==> config.mk <==
export PLATFORM = ihp-sg13g2
export DESIGN_NAME = fpu_result_reader
export DESIGN_NICKNAME = d
export VERILOG_FILES = /design/src/rtl/fpu_pkg.sv /design/src/rtl/fpu_res_fifo.sv /design/src/rtl/fpu_result_reader.sv
export SDC_FILE = /design/constraint.sdc
export NUM_CORES = 1
export LEC_CHECK = 0
export ABC_AREA = 1
export BUFFER_PORTS_ARGS = -buffer_cell sg13g2_buf_2
export CORE_ASPECT_RATIO = 1.5
export CORE_MARGIN = 24
export CORE_UTILIZATION = 54
export DETAILED_ROUTE_END_ITERATION = 6
export HOLD_SLACK_MARGIN = 0.02
export MAX_ROUTING_LAYER = Metal4
export PLACE_DENSITY = 0.8
export SETUP_SLACK_MARGIN = 0.4
export SYNTH_ARGS = -nofsm -noshare
export SYNTH_HDL_FRONTEND = slang
export SYNTH_HIERARCHICAL = 1
export SYNTH_SLANG_ARGS = --single-unit
==> constraint.sdc <==
create_clock -name clock100KHz -period 1.7 [get_ports clock100KHz]
set_clock_uncertainty 0.05 [all_clocks]
set_input_delay 0 -clock clock100KHz [delete_from_list [all_inputs] [get_ports clock100KHz]]
set_output_delay 0 -clock clock100KHz [all_outputs]
set_load 0.05 [all_outputs]
==> src/rtl/fpu_pkg.sv <==
// Shared definitions for the FPU result path: field layout of data_out/status_out
// and the packed record that the result FIFO stores.
package fpu_pkg;

    localparam int DATA_W = 32;
    localparam int STAT_W = 4;
    localparam int EXP_W  = 6;
    localparam int FRAC_W = 25;
    localparam int BIAS   = 31;

    localparam int ST_EXACT = 0;
    localparam int ST_OVF   = 1;
    localparam int ST_UNF   = 2;
    localparam int ST_INX   = 3;

    // Field order matches {data_out, status_out}, so the raw concatenation casts directly.
    typedef struct packed {
        logic              sign;
        logic [EXP_W-1:0]  exp;
        logic [FRAC_W-1:0] frac;
        logic [STAT_W-1:0] status;
    } fpu_res_t;

endpackage

==> src/rtl/fpu_res_fifo.sv <==
// Generic synchronous FIFO; an extra pointer bit separates full from empty.
// A push into a full FIFO is accepted when a pop happens in the same cycle.
module fpu_res_fifo #(
    parameter int DEPTH = 4,
    parameter int WIDTH = 36
) (
    input  logic                   clk,
    input  logic                   rst_n,
    input  logic                   push,
    input  logic                   pop,
    input  logic [WIDTH-1:0]       wr_data,
    output logic [WIDTH-1:0]       rd_data,
    output logic                   full,
    output logic                   empty,
    output logic [$clog2(DEPTH):0] count
);

    localparam int AW = $clog2(DEPTH);

    logic [WIDTH-1:0] mem [DEPTH];
    logic [AW:0]      wr_ptr;
    logic [AW:0]      rd_ptr;
    logic             do_push;
    logic             do_pop;

    assign empty   = (wr_ptr == rd_ptr);
    assign full    = (wr_ptr[AW] != rd_ptr[AW]) && (wr_ptr[AW-1:0] == rd_ptr[AW-1:0]);
    assign count   = wr_ptr - rd_ptr;
    assign do_pop  = pop && !empty;
    assign do_push = push && (!full || do_pop);
    assign rd_data = mem[rd_ptr[AW-1:0]];

    // NOTE: sequential state is updated with non-blocking assignments so every
    // register samples the pre-edge values of its neighbours.
    always_ff @(posedge clk or negedge rst_n) begin
        if (!rst_n) begin
            wr_ptr <= '0;
            rd_ptr <= '0;
        end else begin
            if (do_push) wr_ptr <= wr_ptr + (AW+1)'(1);
            if (do_pop)  rd_ptr <= rd_ptr + (AW+1)'(1);
        end
    end

    // NOTE: the storage array has no reset; the pointers alone define which
    // entries are valid, so clearing the data would only cost reset fan-out.
    always_ff @(posedge clk) begin
        if (do_push) mem[wr_ptr[AW-1:0]] <= wr_data;
    end

endmodule

==> src/rtl/fpu_result_reader.sv <==
// Detects newly completed FPU results, queues them, and presents the FIFO head
// decoded as sign / unbiased exponent / mantissa with hidden bit.
module fpu_result_reader
    import fpu_pkg::*;
#(
    parameter int DEPTH = 4,
    parameter int CNT_W = 8
) (
    input  logic                   clock100KHz,
    input  logic                   reset,
    input  logic [DATA_W-1:0]      fpu_data_in,
    input  logic [STAT_W-1:0]      fpu_status_in,
    output logic                   res_valid,
    input  logic                   res_ready,
    output logic                   res_sign,
    output logic [EXP_W:0]         res_exp,
    output logic [FRAC_W:0]        res_mant,
    output logic [STAT_W-1:0]      res_flags,
    output logic [$clog2(DEPTH):0] fifo_count,
    output logic [CNT_W-1:0]       ovf_cnt,
    output logic [CNT_W-1:0]       unf_cnt,
    output logic [CNT_W-1:0]       inx_cnt,
    output logic [CNT_W-1:0]       drop_cnt
);

    logic [DATA_W-1:0] smp_data;
    logic [STAT_W-1:0] smp_stat;
    logic [DATA_W-1:0] prv_data;
    logic [STAT_W-1:0] prv_stat;

    logic     capture;
    logic     pop;
    logic     fifo_full;
    logic     fifo_empty;
    fpu_res_t head;

    always_ff @(posedge clock100KHz or negedge reset) begin
        if (!reset) begin
            smp_data <= '0;
            smp_stat <= '0;
            prv_data <= '0;
            prv_stat <= '0;
        end else begin
            smp_data <= fpu_data_in;
            smp_stat <= fpu_status_in;
            prv_data <= smp_data;
            prv_stat <= smp_stat;
        end
    end

    // A held result is taken once; a changed result is taken again even without a 0000 gap.
    assign capture = (smp_stat != '0) &&
                     ((prv_stat == '0) || ({smp_data, smp_stat} != {prv_data, prv_stat}));
    assign pop     = res_valid && res_ready;

    fpu_res_fifo #(
        .DEPTH (DEPTH),
        .WIDTH ($bits(fpu_res_t))
    ) u_fifo (
        .clk     (clock100KHz),
        .rst_n   (reset),
        .push    (capture),
        .pop     (pop),
        .wr_data (fpu_res_t'({smp_data, smp_stat})),
        .rd_data (head),
        .full    (fifo_full),
        .empty   (fifo_empty),
        .count   (fifo_count)
    );

    // Flag counters count every capture, including those the FIFO had to drop.
    always_ff @(posedge clock100KHz or negedge reset) begin
        if (!reset) begin
            ovf_cnt  <= '0;
            unf_cnt  <= '0;
            inx_cnt  <= '0;
            drop_cnt <= '0;
        end else if (capture) begin
            if (smp_stat[ST_OVF] && (ovf_cnt != '1)) ovf_cnt <= ovf_cnt + CNT_W'(1);
            if (smp_stat[ST_UNF] && (unf_cnt != '1)) unf_cnt <= unf_cnt + CNT_W'(1);
            if (smp_stat[ST_INX] && (inx_cnt != '1)) inx_cnt <= inx_cnt + CNT_W'(1);
            if (fifo_full && !pop && (drop_cnt != '1)) drop_cnt <= drop_cnt + CNT_W'(1);
        end
    end

    assign res_valid = !fifo_empty;

    // NOTE: every output of this block gets a default first, so no path leaves a
    // value held and no latch is inferred.
    always_comb begin
        res_sign  = 1'b0;
        res_exp   = '0;
        res_mant  = '0;
        res_flags = '0;
        if (res_valid) begin
            res_sign  = head.sign;
            res_exp   = {1'b0, head.exp} - (EXP_W+1)'(BIAS);
            res_mant  = {(head.exp != '0), head.frac};
            res_flags = head.status;
        end
    end

endmodule

==> summary.md <==
| Metric | Value |
|---|---|
| Result of the run | complete, but fails checks |
| Violated checks | setup timing |
| Maximum number of buffers from clock root to sink | 3 |
| Worst setup margin | -0.1873 ns |
| Worst-margin pin slew | 0.3942 ns |
| Starting DRC count in detailed routing | 1351 |
| Wire length of the first global-routing pass | 77830 um |
| Max-fanout violation count | 0 |
| Total Neg Setup Slack | -18.39 ns |
| Total global-route track usage | 14.32% |
| Number of H-tree levels | 3 |
| FILL cells | 1320 |
| Antenna-violating nets left | 0 |
| FF+latch area | 0.01250 sq mm |
| Pin count of the biggest net entering global routing | 9 |
| Cell at the root of the clock tree | sg13g2_buf_8 |
| RSZ-0062 raised after global routing | yes |
| Via count of the routed design | 13.20k |
| Detailed-route DRC error count | 0 |
| Share of cells above drive strength 1 | 37.84% |
| Reg clk slew, reported paths | 0.03 ns |
| Starting density of the core | 55.23% |
| 1st-pass router iterations | 5 |
| Final setup violating endpoints | 150 |
| Total number of placement rows | 65 |
| Multi-input combinational cell area | 0.009794 sq mm |
| Worst min-delay path class | in2async |
| Number of input and output port buffers inserted | 112 |
| Total detailed-routing wirelength | 66590 um |
| Worst-Skew Late Latency | 0.30 ns |
| Floorplan Core Area | 0.04116 sq mm |
| Number of max-cap violations | 0 |
| Type of element capturing the critical path | flip-flop |
| Count of synthesis-stage warnings from yosys | 4 |
| Critical path launch point type | flip-flop |
| Wire length on Metal4 | 10200 um |
| Clock period minus worst slack | 1.887 ns |
| Placer's final routability congestion estimate | 0.6444 |
| Final hold violations | 0 |
| Headroom to the max-slew limit | 84.28% |
| Achievable Freq | 529.9 MHz |
| Crit Path Max Fanout | 7 |
| Number of synthesized register bits | 254 |
| Wire length per cell after detailed routing | 34.52 um |
| Height of the die | 299.3 um |
| Placed cell count | 1750 |
| Ranking of synthesized cells by area | sg13g2_dfrbpq_1 55%, sg13g2_nand2_1 12%, sg13g2_nand4_1 7.4%, sg13g2_nor2_1 3.6%, sg13g2_o21ai_1 3.4% |
| Sequential share of the synthesized area | 54.74% |
| Growth of design area from synthesis to finish | 45.43% |
| Number of global-route vias before repair | 11.22k |
| Number of unique standard cell types used by synthesis | 29 |
| Final layout net count | 1969 |
| CTS tree | done |
| Cell accounting for the most synthesized area | sg13g2_dfrbpq_1 |
| Total routed wire length on the Metal2 layer | 32410 um |
| Peak ir drop on the vdd network | 0.02467 V |
| Gate count of the mapped netlist | 1367 |
| Leak Pwr | 886.2 nW |
| Die width | 215.5 um |
| Die area | 0.06450 sq mm |
| Post-Syn Area per Cell | 16.63 sq um |
| Worst Path Required | 1.81 ns |
| Worst hold slack across all endpoints | 0.04812 ns |
| Power density cells | 1036 mW/mm^2 |
| Slew Limit Fails | 0 |
| Count of boundary I/O pins | 113 |
| Half-perimeter wire length after placement | 38000 um |
| Crit path arrival time | 2.00 ns |
| Number of inserted diodes | 0 |
| Top library cells by usage in the layout, fill and taps aside | 282 x sg13g2_nand2_2, 224 x sg13g2_dfrbpq_1, 155 x sg13g2_nand4_1 |
| Vias per std cell | 6.841 |
| Portion of the clock cycle consumed by the worst path in the final layout | 111.0% |
| Most common library cell in the layout ignoring fill and taps | sg13g2_nand2_2 |
| Total gr overflow | 0 |
| Setup Crit Path Kind | reg2reg |
| Clock sink count | 254 |
| TritonCTS buffer count | 41 |
| Number of antenna violations at the first check in global routing | 0 |
| Count of inserted tapcells | 0 |
| Area share of the largest cell type after synthesis | 54.74% |
| Post-Syn Area | 0.02273 sq mm |
| Sum of Metal3 wire segment lengths after detailed routing | 23970 um |
| Fin cells | 1929 |
metrics by stage:
stage / worst slack [ns] / utilization (%) / instance area (sq um) / power (mW)
2_1_floorplan: -0.01869 / - / 23920 / 18.93
3_3_place_gp: 0.06443 / 62.26 / 25620 / 21.61
3_5_place_dp: -0.2928 / 62.33 / 25650 / 21.89
4_1_cts: 0.1101 / 70.96 / 29210 / 28.63
5_1_grt: -0.2503 / 80.32 / 33060 / 35.38
6_report: -0.1873 / 80.32 / 33060 / 34.25
synth_stat cells:
master and instances:
sg13g2_tiehi 1, sg13g2_xnor2_1 42, sg13g2_nand2b_1 4, sg13g2_a21oi_2 2, sg13g2_nor3_1 6, sg13g2_inv_2 4, sg13g2_o21ai_1 86, sg13g2_xor2_1 18
sg13g2_nand4_1 155, sg13g2_nand2_1 385, sg13g2_nor2b_1 44, sg13g2_inv_1 44, sg13g2_nor2_2 1, sg13g2_nand3_1 29, sg13g2_dfrbpq_1 254, sg13g2_nor2_1 114
sg13g2_buf_8 33, sg13g2_a21o_1 1, sg13g2_buf_16 2, sg13g2_nor2b_2 9, sg13g2_buf_1 52, sg13g2_buf_4 8, sg13g2_nor4_1 1, sg13g2_and2_1 2
sg13g2_inv_4 1, sg13g2_nand2_2 20, sg13g2_a22oi_1 37, sg13g2_a21oi_1 9, sg13g2_buf_2 3
sequential cells by signal (all words and copies together) (netlist names):
register       count
drop_cnt           8
inx_cnt            8
ovf_cnt            8
prv_data          32
prv_stat           4
smp_data          32
smp_stat           4
u_fifo/mem       144
u_fifo/rd_ptr      3
u_fifo/wr_ptr      3
unf_cnt            8
where the power goes:
group | switching [mW] | internal (mW)
logic | 8.69 | 8.67
registers | 1.11 | 10.9
clock network | 1.77 | 3.12
total | 11.6 | 22.7
cell type report:
type | count | area share, %
clock inverters | 1 | 0.02195
tie cells | 144 | 3.161
multi-input cells | 965 | 29.63
inverters | 49 | 1.004
repair buffers | 475 | 23.35
clock buffers | 41 | 5.033
flip-flops and latches | 254 | 37.80
final timing paths:
path,from,to,slack (ns),cells after the start
max,smp_stat[0],u_fifo/mem[3][31],-0.19,17
min,reset,ovf_cnt[7],0.05,2
max reg2reg,smp_stat[0],u_fifo/mem[3][31],-0.19,17
min reg2reg,smp_data[2],prv_data[2],0.21,0
max in group asynchronous,reset,prv_data[9],1.06,4
min in group clock100KHz,res_ready,drop_cnt[7],0.11,6
routing by layer:
layer | up-vias | global-route usage [%] | share of wire [%]
Metal1 | 5777 | - | -
Metal2 | 6193 | 27.60 | 49
Metal3 | 1227 | 14.28 | 36
Metal4 | 0 | 1.099 | 15
Metal5 | - | - | 0
cells by family after synthesis:
family                 count (synthesis)  share of synthesized area (%)
flip-flops                           254                          54.74
XOR/XNOR                              60                          3.832
AO/OA/AOI/OAI                        135                          5.741
AND/OR/NAND/NOR                      770                          28.31
buffers and inverters                147                          7.344
other                                  1                        0.03193
critical path: stages (launching register included):
cell	delay, ns
sg13g2_dfrbpq_1	0.22
sg13g2_inv_1	0.07
sg13g2_nor2_1	0.06
sg13g2_nor2_1	0.09
sg13g2_nand2_1	0.09
sg13g2_nor2_1	0.12
sg13g2_nand2_1	0.08
sg13g2_nor2_1	0.09
sg13g2_nand3_1	0.15
sg13g2_buf_1	0.12
sg13g2_nand2_2	0.06
sg13g2_inv_4	0.07
sg13g2_nand3_1	0.07
sg13g2_buf_4	0.15
sg13g2_buf_16	0.09
sg13g2_buf_16	0.07
sg13g2_nand2_2	0.07
sg13g2_nand2_2	0.04
what timing repair did:
item	in CTS	in global routing
pin swaps	31	72
setup buffers	42	59
gates resized for setup	169	511
endpoints found under the hold margin	36	0
hold buffers	36	0
endpoints found under the setup margin	217	220
Power figures use the tool's default switching activity.
